==> config.mk <==
export PLATFORM = ihp-sg13g2
export DESIGN_NAME = truth_table_extractor
export DESIGN_NICKNAME = d
export VERILOG_FILES = /design/src/rtl/tt_pkg.sv /design/src/rtl/tt_phase_timer.sv /design/src/rtl/truth_table_extractor.sv
export SDC_FILE = /design/constraint.sdc
export NUM_CORES = 1
export LEC_CHECK = 0
export ABC_AREA = 0
export BUFFER_PORTS_ARGS = -buffer_cell sg13g2_buf_1
export CAP_MARGIN = 20
export CORE_UTILIZATION = 56
export DETAILED_ROUTE_END_ITERATION = 16
export PLACE_DENSITY = 0.82
export SKIP_CTS_REPAIR_TIMING = 1
export SLEW_MARGIN = 15
export SYNTH_ARGS = -nofsm -noshare
export SYNTH_HDL_FRONTEND = slang
export SYNTH_SLANG_ARGS = --single-unit
==> constraint.sdc <==
create_clock -name clk -period 1.27 [get_ports clk]
set_input_delay 0.3175 -clock clk [delete_from_list [all_inputs] [get_ports clk]]
set_output_delay 0.3175 -clock clk [all_outputs]
set_load 0.01 [all_outputs]
==> src/rtl/tt_pkg.sv <==
// Shared types and helpers for the truth-table extractor: FSM states, row count
// and the row-to-code-bit mapping (row 000 lands in code[7]).
package tt_pkg;

    typedef enum logic [1:0] {
        IDLE,
        SETTLE,
        SAMPLE,
        DONE
    } tt_state_t;

    localparam int TT_ROWS = 8;

    function automatic logic [2:0] tt_row_bit(input logic [2:0] row);
        return 3'd7 - row;
    endfunction

endpackage

==> src/rtl/tt_phase_timer.sv <==
// Loadable down-counter that paces the SETTLE and SAMPLE phases; expire marks
// the final cycle of the currently loaded phase.
module tt_phase_timer #(
    parameter int WIDTH = 2
) (
    input  logic             clk,
    input  logic             rst_n,
    input  logic             load,
    input  logic             en,
    input  logic [WIDTH-1:0] load_val,
    output logic [WIDTH-1:0] cnt,
    output logic             expire
);

    logic [WIDTH-1:0] cnt_q;
    logic [WIDTH-1:0] cnt_d;

    always_comb begin
        cnt_d = cnt_q;
        if (load) begin
            cnt_d = load_val;
        end else if (en && (cnt_q != '0)) begin
            cnt_d = cnt_q - WIDTH'(1);
        end
    end

    always_ff @(posedge clk or negedge rst_n) begin
        if (!rst_n) begin
            cnt_q <= '0;
        end else begin
            cnt_q <= cnt_d;
        end
    end

    assign cnt    = cnt_q;
    assign expire = en && (cnt_q == '0);

endmodule

==> src/rtl/truth_table_extractor.sv <==
// Sweeps the 8 input rows of a 3-input device and assembles its 8-bit truth-table
// code. Defining TT_CHECK_EN adds an expected-code input and a registered match flag.
module truth_table_extractor
    import tt_pkg::*;
#(
    parameter int SETTLE_CYCLES = 4,
    parameter int SAMPLE_CNT    = 3
) (
    input  logic       clk,
    input  logic       rst_n,
    input  logic       start,
    input  logic       abort,
    input  logic       dut_out,
    output logic       dut_in1,
    output logic       dut_in2,
    output logic       dut_in3,
    output logic       busy,
    output logic       done,
    output logic [7:0] code,
    output logic [7:0] unstable
`ifdef TT_CHECK_EN
    ,
    input  logic [7:0] expected,
    output logic       match
`endif
);

    localparam int MAX_CYC = (SETTLE_CYCLES > SAMPLE_CNT) ? SETTLE_CYCLES : SAMPLE_CNT;
    localparam int TW      = (MAX_CYC > 1) ? $clog2(MAX_CYC) : 1;
    localparam logic [TW-1:0] SETTLE_LOAD = TW'(SETTLE_CYCLES - 1);
    localparam logic [TW-1:0] SAMPLE_LOAD = TW'(SAMPLE_CNT - 1);
    localparam logic [2:0]    LAST_ROW    = 3'(TT_ROWS - 1);

    tt_state_t   state_q, state_d;
    logic [2:0]  row_q, row_d;
    logic [2:0]  dut_in_q, dut_in_d;
    logic        busy_q, busy_d;
    logic        done_q, done_d;
    logic [7:0]  code_q, code_d;
    logic [7:0]  unstable_q, unstable_d;
    logic        first_q, first_d;
    logic        diff_q, diff_d;

    logic          timer_load;
    logic          timer_en;
    logic [TW-1:0] timer_val;
    logic [TW-1:0] timer_cnt;
    logic          timer_expire;

    logic first_now;
    logic sample_diff;

    tt_phase_timer #(
        .WIDTH(TW)
    ) u_timer (
        .clk     (clk),
        .rst_n   (rst_n),
        .load    (timer_load),
        .en      (timer_en),
        .load_val(timer_val),
        .cnt     (timer_cnt),
        .expire  (timer_expire)
    );

    // The first sample cycle of a row is the one where the freshly loaded count is intact.
    assign first_now   = (timer_cnt == SAMPLE_LOAD);
    assign sample_diff = first_now ? 1'b0 : (diff_q | (dut_out ^ first_q));

`ifdef TT_CHECK_EN
    logic match_q, match_d;
`endif

    always_comb begin
        state_d    = state_q;
        row_d      = row_q;
        dut_in_d   = dut_in_q;
        busy_d     = busy_q;
        done_d     = 1'b0;
        code_d     = code_q;
        unstable_d = unstable_q;
        first_d    = first_q;
        diff_d     = diff_q;
        timer_load = 1'b0;
        timer_val  = SETTLE_LOAD;
        timer_en   = (state_q == SETTLE) || (state_q == SAMPLE);
`ifdef TT_CHECK_EN
        match_d    = match_q;
`endif
        unique case (state_q)
            IDLE: begin
                if (start) begin
                    state_d    = SETTLE;
                    row_d      = 3'd0;
                    dut_in_d   = 3'd0;
                    busy_d     = 1'b1;
                    code_d     = 8'h00;
                    unstable_d = 8'h00;
                    timer_load = 1'b1;
                    timer_val  = SETTLE_LOAD;
`ifdef TT_CHECK_EN
                    match_d    = 1'b0;
`endif
                end
            end
            SETTLE: begin
                if (abort) begin
                    state_d  = IDLE;
                    busy_d   = 1'b0;
                    dut_in_d = 3'd0;
                end else if (timer_expire) begin
                    state_d    = SAMPLE;
                    timer_load = 1'b1;
                    timer_val  = SAMPLE_LOAD;
                end
            end
            SAMPLE: begin
                if (abort) begin
                    state_d  = IDLE;
                    busy_d   = 1'b0;
                    dut_in_d = 3'd0;
                end else begin
                    first_d = first_now ? dut_out : first_q;
                    diff_d  = sample_diff;
                    if (timer_expire) begin
                        code_d[tt_row_bit(row_q)]     = dut_out;
                        unstable_d[tt_row_bit(row_q)] = sample_diff;
                        if (row_q == LAST_ROW) begin
                            state_d  = DONE;
                            busy_d   = 1'b0;
                            done_d   = 1'b1;
                            dut_in_d = 3'd0;
                        end else begin
                            state_d    = SETTLE;
                            row_d      = row_q + 3'd1;
                            dut_in_d   = row_q + 3'd1;
                            timer_load = 1'b1;
                            timer_val  = SETTLE_LOAD;
                        end
                    end
                end
            end
            DONE: begin
                state_d = IDLE;
`ifdef TT_CHECK_EN
                match_d = (code_q == expected) && (unstable_q == 8'h00);
`endif
            end
            default: state_d = IDLE;
        endcase
    end

    always_ff @(posedge clk or negedge rst_n) begin
        if (!rst_n) begin
            state_q    <= IDLE;
            row_q      <= 3'd0;
            dut_in_q   <= 3'd0;
            busy_q     <= 1'b0;
            done_q     <= 1'b0;
            code_q     <= 8'h00;
            unstable_q <= 8'h00;
            first_q    <= 1'b0;
            diff_q     <= 1'b0;
`ifdef TT_CHECK_EN
            match_q    <= 1'b0;
`endif
        end else begin
            state_q    <= state_d;
            row_q      <= row_d;
            dut_in_q   <= dut_in_d;
            busy_q     <= busy_d;
            done_q     <= done_d;
            code_q     <= code_d;
            unstable_q <= unstable_d;
            first_q    <= first_d;
            diff_q     <= diff_d;
`ifdef TT_CHECK_EN
            match_q    <= match_d;
`endif
        end
    end

    assign dut_in1  = dut_in_q[2];
    assign dut_in2  = dut_in_q[1];
    assign dut_in3  = dut_in_q[0];
    assign busy     = busy_q;
    assign done     = done_q;
    assign code     = code_q;
    assign unstable = unstable_q;
`ifdef TT_CHECK_EN
    assign match    = match_q;
`endif

endmodule

==> reports/qor.csv, run 1 <==
stage,metric,value,unit
layout,area_growth_syn_to_layout,13.3,%
sta,hold_viol_final,0,
sta,relSlewSlack,88.9,%
pwr,p_comb_share,14.9,%
run,max-cap-violations,0,
yosys,postSynthNetCount,154,
layout,post-route-cell-area,0.00322,sq mm
global_route,number_of_antenna_violations_at_the_first_check_in_global_routing,0,
cts,clock_tree_from_tritoncts,built,
placement,place_congestion,0.486,
yosys,count_of_yosys_warnings_during_synthesis,1,
layout,layout-drive-gt1-share,16.1,%
global_route,groute.usage.overall,6.58,%
status,run_status,completed,
global_route,grt_max_degree,9,
setup_path,required_time_reported_for_the_critical_path_endpoint,1.36,ns
cts,clk_path_buf_depth,2,
setup_path,critical_path.endpoint_type,flop,
yosys,synth_cell_types,31,
sta,grt_setup_unrepaired,no,
layout,finish.net_count,197,
yosys,synth.area.top_cells,"sg13g2_dfrbpq_1 52%, sg13g2_mux2_1 11%, sg13g2_and2_1 6.4%",
pwr,p_leak,117,nW
yosys,fraction_of_post_synthesis_cell_area_in_the_top_cell_type_by_area,51.7,%
sta,min_period_over_period,92.4,%
drt,first_pass_iters,4,
sta,final.setup_skew,0.00449,ns
setup_path,startpoint_type,flop,
sta,period_minus_slack,1.17,ns
pwr,swShare,21.5,%
pwr,sequentialPowerShare,64.0,%
yosys,synth.most_common_cell,sg13g2_dfrbpq_1,
drt,detail_route.wirelength.metal2,2500,um
pwr,worst_ir_drop_vdd,4.02,mV
yosys,yosysTopAreaCell,sg13g2_dfrbpq_1,
cts,ctsHtreeMaxLevel,3,
placement,dpl.hpwl,3730,um
cts,clkTransAtPathRegs,0.04,ns
floorplanning,die_h,106,um
drt,vias,1238,
sta,timing.fmax,852,MHz
setup_path,worstPathArrival,1.27,ns
drt,dr_wl_metal4,228,um
setup_path,category_of_the_critical_setup_timing_path,flop to flop,
drt,detail-route-antenna-nets,0,
drt,top_signal_layer_used,Metal4,
placement,io_buffer_count,25,
worst_hold_path,min_path_type,flop to flop,
pwr,power.clock.fraction,21.1,%
floorplanning,tap-cell-count,0,
setup_path,worst_path_largest_cell_delay,0.25,ns
sta,drv_fanout,0,
floorplanning,die-width,106,um
yosys,synth_ff_type,sg13g2_dfrbpq_1,
yosys,synth.avg_cell_area,19.1,sq um
floorplanning,ios,26,
drt,drt_iter0_drc,73,
cts,clock_buffers_created_by_tritoncts,9,
floorplanning,floorplan.initialDensity,59.3,%
drt,wl_per_cell,25.1,um
placement,instance_area_after_placement,0.00306,sq mm
yosys,synthTopCellsByCount,"30 x sg13g2_dfrbpq_1, 20 x sg13g2_and2_1, 17 x sg13g2_mux2_1",
drt,drcViolationCount,0,
yosys,synth-seq-area-share,51.7,%
global_route,globalRouteOverflowTotal,0,
cts,clk_root_buffer_cell,sg13g2_buf_4,
yosys,syn_area,0.00284,sq mm
setup_path,cp_cell_sequence,nor2_2 > a22oi_1 > buf_2 > nor4_2 > mux2_1,
sta,finalSetupViolCount,0,
setup_path,path_max_fanout,8,
pwr,power.switching,0.493,mW
pwr,power.density,712,mW/mm^2
sta,worstMarginPinSlew,0.279,ns
pwr,power.internal,1.80,mW
cts,insertion_delay,0.21,ns
yosys,synth.ff_latch_count,30,
floorplanning,dieArea,0.0113,sq mm
sta,timing.setup.tns,0,ns
drt,vias_per_cell,6.45,
floorplanning,placementRows,18,
global_route,grt_pass1_vias,1357,
drt,wirelength,4830,um
layout,n_antenna_cell,0,
setup_path,critical-path-slowest-cell,sg13g2_dfrbpq_1,
drt,metal3_wirelength,2100,um
global_route,grt_pass1_wl,8010,um
floorplanning,placeableCoreArea,0.00480,sq mm
yosys,synthesized_instance_count,149,
sta,slew_viol_final,0,
cts,cts_sinks,30,
[kinds of logic after synthesis]
| kind of cell | count (synthesis) | share of synthesized area [%] |
|---|---|---|
| simple gates | 70 | 25.1 |
| flops | 30 | 51.7 |
| compound gates | 19 | 7.52 |
| mux | 17 | 10.8 |
| buf+inv | 11 | 3.83 |
| xor+xnor | 2 | 1.02 |
[path summary, 6_finish.rpt]
kind	depth (start not counted)	from	slack, ns	end
max	5	u_timer.cnt[0]	0.1	code[5]
min	2	diff_q	0.30	diff_q
max reg2reg	5	u_timer.cnt[0]	0.1	code[5]
min reg2reg	2	diff_q	0.30	diff_q
max in group asynchronous	2	rst_n	0.57	code[2]
min in group asynchronous	1	rst_n	0.41	row_q[1]
[layer usage]
layer,GRT usage [%],vias up
Metal4,0.436,0
Metal5,0,-
Metal3,9.92,44
Metal1,-,627
Metal2,16.9,567
[flip-flops by register name (all words and copies together), names as in the netlist, 2 cells and up]
signal,count
unstable,8
state_q,2
row_q,3
u_timer.cnt,2
code,8
dut_in_q,3
[placed cells by master, fill, tap and decap left out, drive strengths merged]
cell	netlist	final
a22oi	3	3
and2	20	20
or3	1	1
xnor2	1	1
or2	1	1
inv	3	5
nand2	8	8
nand3	3	3
and3	1	1
nor2	13	13
nor2b	3	3
a21oi	4	4
xor2	1	1
nor3	5	5
nor4	7	7
mux2	17	17
nand2b	6	6
o21ai	3	3
buf	8	49
nand4	1	1
a21o	7	7
nand3b	1	1
a221oi	2	2
dfrbpq	30	30
[critical path, delay by kind of cell (launching register included)]
kind | cells | cell delay [ns]
AND/OR/NAND/NOR | 2 | 0.36
multiplexers | 1 | 0.21
flip-flops | 1 | 0.25
buffers and inverters | 1 | 0.15
AO/OA/AOI/OAI | 1 | 0.09
[power groups by stage]
| stage | clock network (mW) | registers, mW | logic (mW) |
|---|---|---|---|
| final | 0.483 | 1.47 | 0.342 |
| after global routing | 0.535 | 1.47 | 0.386 |
| after CTS | 0.492 | 1.46 | 0.341 |
| after detailed placement | 0 | 1.48 | 0.339 |
| after global placement | 0 | 1.47 | 0.322 |
| after floorplan | 0 | 1.46 | 0.260 |
[area by class of cell]
class,count,area [sq um]
clock inverters,2,10.9
flip-flops and latches,30,1470
inverters,3,20.0
multi-input cells,108,1270
fillers,227,1580
repair buffers,40,321
clock buffers,9,131
[metrics by stage]
stage | worst slack [ns] | hold WS (ns) | instances | total power, mW | utilization, %
final | 0.0965 | 0.296 | 192 | 2.29 | 67.1
after global routing | 0.0330 | 0.316 | 192 | 2.39 | 67.1
after CTS | 0.0654 | 0.295 | 191 | 2.30 | 66.7
after detailed placement | 0.0367 | 0.280 | 180 | 1.82 | 63.8
after global placement | 0.0764 | 0.271 | 180 | 1.79 | 63.8
after floorplan | 0.172 | 0.262 | 149 | 1.72 | -
No activity file was read; power rests on OpenSTA's default activity.
==> run 2: changes to the inputs <==
- ABC_CLOCK_PERIOD_IN_PS: default -> 1270
- SETUP_SLACK_MARGIN: default -> 0.15
==> run 2 against run 1 <==
Register-to-register slack improved by 0.06 ns. Largest cell class unchanged. Critical path type unchanged. Global-route usage did not move. Combinational power rose by 14%. Setup slack improved by 0.061 ns. Count of clock-buffer cells in the layout did not move.
==> reports/qor.csv, run 2 (same netlist as run 1, synthesis figures left out) <==
stage,metric,value,unit,change
layout,most_used_cells_in_the_layout_excluding_fill_and_tap_cells,"43 x sg13g2_buf_1, 28 x sg13g2_dfrbpq_1, 20 x sg13g2_and2_1",,
floorplanning,die_h,106,um,unchanged
drt,vias,1280,,+3.4%
sta,postLayoutSetupSlackWorst,0.158,ns,+0.0611 ns
sta,final.setup_skew,0.00513,ns,+0.000640 ns
floorplanning,tap-cell-count,0,,unchanged
sta,timing.fmax,899,MHz,+5.5%
cts,clock_tree_from_tritoncts,built,,
global_route,number_of_antenna_violations_at_the_first_check_in_global_routing,0,,unchanged
sta,slew_viol_final,0,,unchanged
layout,area_growth_syn_to_layout,16.8,%,
placement,place_congestion,0.486,,unchanged
pwr,worst_ir_drop_vdd,5.92,mV,+47%
cts,cts_sinks,30,,unchanged
floorplanning,floorplan.initialDensity,59.3,%,unchanged
drt,vias_per_cell,6.27,,-2.7%
cts,clk_root_buffer_cell,sg13g2_buf_4,,
drt,drt_iter0_drc,90,,+23%
setup_path,path_max_fanout,6,,-2
cts,clkTransAtPathRegs,0.04,ns,about the same
global_route,globalRouteOverflowTotal,0,,unchanged
sta,drv_fanout,0,,unchanged
drt,drcViolationCount,0,,unchanged
drt,first_pass_iters,4,,unchanged
floorplanning,placementRows,18,,unchanged
sta,timing.setup.tns,0,ns,unchanged
pwr,power.density,706,mW/mm^2,-0.78%
layout,final_core_utilization,69.2,%,+2.1 points
sta,period_minus_slack,1.11,ns,-0.0611 ns
setup_path,reg2reg_depth,7,,+2
setup_path,worstPathArrival,1.21,ns,-0.06 ns
setup_path,critical_path.endpoint_type,flop,,
placement,numPlacedInstances,180,,unchanged
sta,min_period_over_period,87.6,%,-4.8 points
layout,filler_cell_count,221,,-2.6%
floorplanning,placeableCoreArea,0.00480,sq mm,unchanged
floorplanning,die-width,106,um,unchanged
run,max-cap-violations,0,,unchanged
layout,post-route-cell-area,0.00332,sq mm,+3.2%
global_route,grt_max_degree,9,,unchanged
sta,relSlewSlack,89.3,%,+0.48 points
floorplanning,dieArea,0.0113,sq mm,unchanged
drt,detail-route-antenna-nets,0,,unchanged
sta,finalSetupViolCount,0,,unchanged
cts,insertion_delay,0.21,ns,about the same
status,run_status,completed,,
cts,clock_buffers_created_by_tritoncts,9,,unchanged
setup_path,category_of_the_critical_setup_timing_path,flop to flop,,
setup_path,r2r_setup_slk,0.16,ns,+0.06 ns
placement,instance_area_after_placement,0.00306,sq mm,unchanged
worst_hold_path,min_path_type,flop to flop,,
setup_path,required_time_reported_for_the_critical_path_endpoint,1.37,ns,about the same
pwr,p_leak,112,nW,-4.2%
sta,hold_viol_final,0,,unchanged
layout,finish.net_count,209,,+6.1%
worst_hold_path,hold_depth,2,,unchanged
layout,layout-drive-gt1-share,17.6,%,+1.5 points
layout,n_antenna_cell,0,,unchanged
cts,clk_path_buf_depth,2,,unchanged
setup_path,startpoint_type,flop,,
placement,dpl.hpwl,3730,um,unchanged
global_route,grt_pass1_wl,8010,um,unchanged
floorplanning,ios,26,,unchanged
drt,wirelength,5170,um,+7.1%
placement,post-place-ws,0.0367,ns,unchanged
global_route,groute.usage.overall,6.58,%,unchanged
layout,layout.cells.non_filler,204,,+6.3%
placement,io_buffer_count,25,,unchanged
cts,ctsHtreeMaxLevel,3,,unchanged
global_route,grt_pass1_vias,1357,,unchanged
sta,worstMarginPinSlew,0.267,ns,-0.0121 ns
sta,grt_setup_unrepaired,no,,
layout,final_common_cell,sg13g2_buf_1,,
drt,wl_per_cell,25.3,um,+0.83%
==> run 2: cell types whose count changed in the layout (fill, tap and decap cells not counted), sizes merged <==
cell and change:
buf +12
==> run 2: layout make-up <==
class                           count  area, sq um  area share, %
Timing Repair Buffer               52          419           12.6
Multi-Input combinational cell    108         1270           38.2
Clock buffer                        9          131           3.93
Inverter                            3         20.0          0.600
Clock inverter                      2         10.9          0.328
Sequential cell                    30         1470           44.3
==> run 2: critical path: stages (launching register included) <==
cell	delay, ns
sg13g2_dfrbpq_1	0.25
sg13g2_nor2_2	0.11
sg13g2_buf_1	0.09
sg13g2_buf_1	0.07
sg13g2_or2_1	0.09
sg13g2_a221oi_1	0.15
sg13g2_buf_2	0.14
sg13g2_a21o_1	0.11
==> run 2: final timing paths <==
path	start	end
worst min register to register	diff_q	diff_q
worst max-delay path	u_timer.cnt[1]	dut_in_q[0]
worst min-delay path	diff_q	diff_q
worst max register to register	u_timer.cnt[1]	dut_in_q[0]
max in group asynchronous	rst_n	code[2]
min in group asynchronous	rst_n	row_q[1]
==> run 2: layer usage <==
metal / global-route usage [%] / routed length [um] / vias up
Metal1: - / - / 649
Metal2: 16.9 / 2830 / 603
Metal3: 9.92 / 2150 / 28
Metal4: 0.436 / 190 / 0
Metal5: 0 / 0 / -
==> run 2: report_power, final <==
group	switching [mW]	internal, mW
clock network	0.219	0.263
logic	0.223	0.168
registers	0.0725	1.40
==> run 2: metrics by stage <==
| step | hold WS (ns) | total power [mW] |
|---|---|---|
| detailed placement | 0.280 | 1.82 |
| floorplan | 0.262 | 1.72 |
| CTS | 0.295 | 2.30 |
| finish | 0.291 | 2.35 |
| global placement | 0.271 | 1.79 |
| global route | 0.316 | 2.45 |
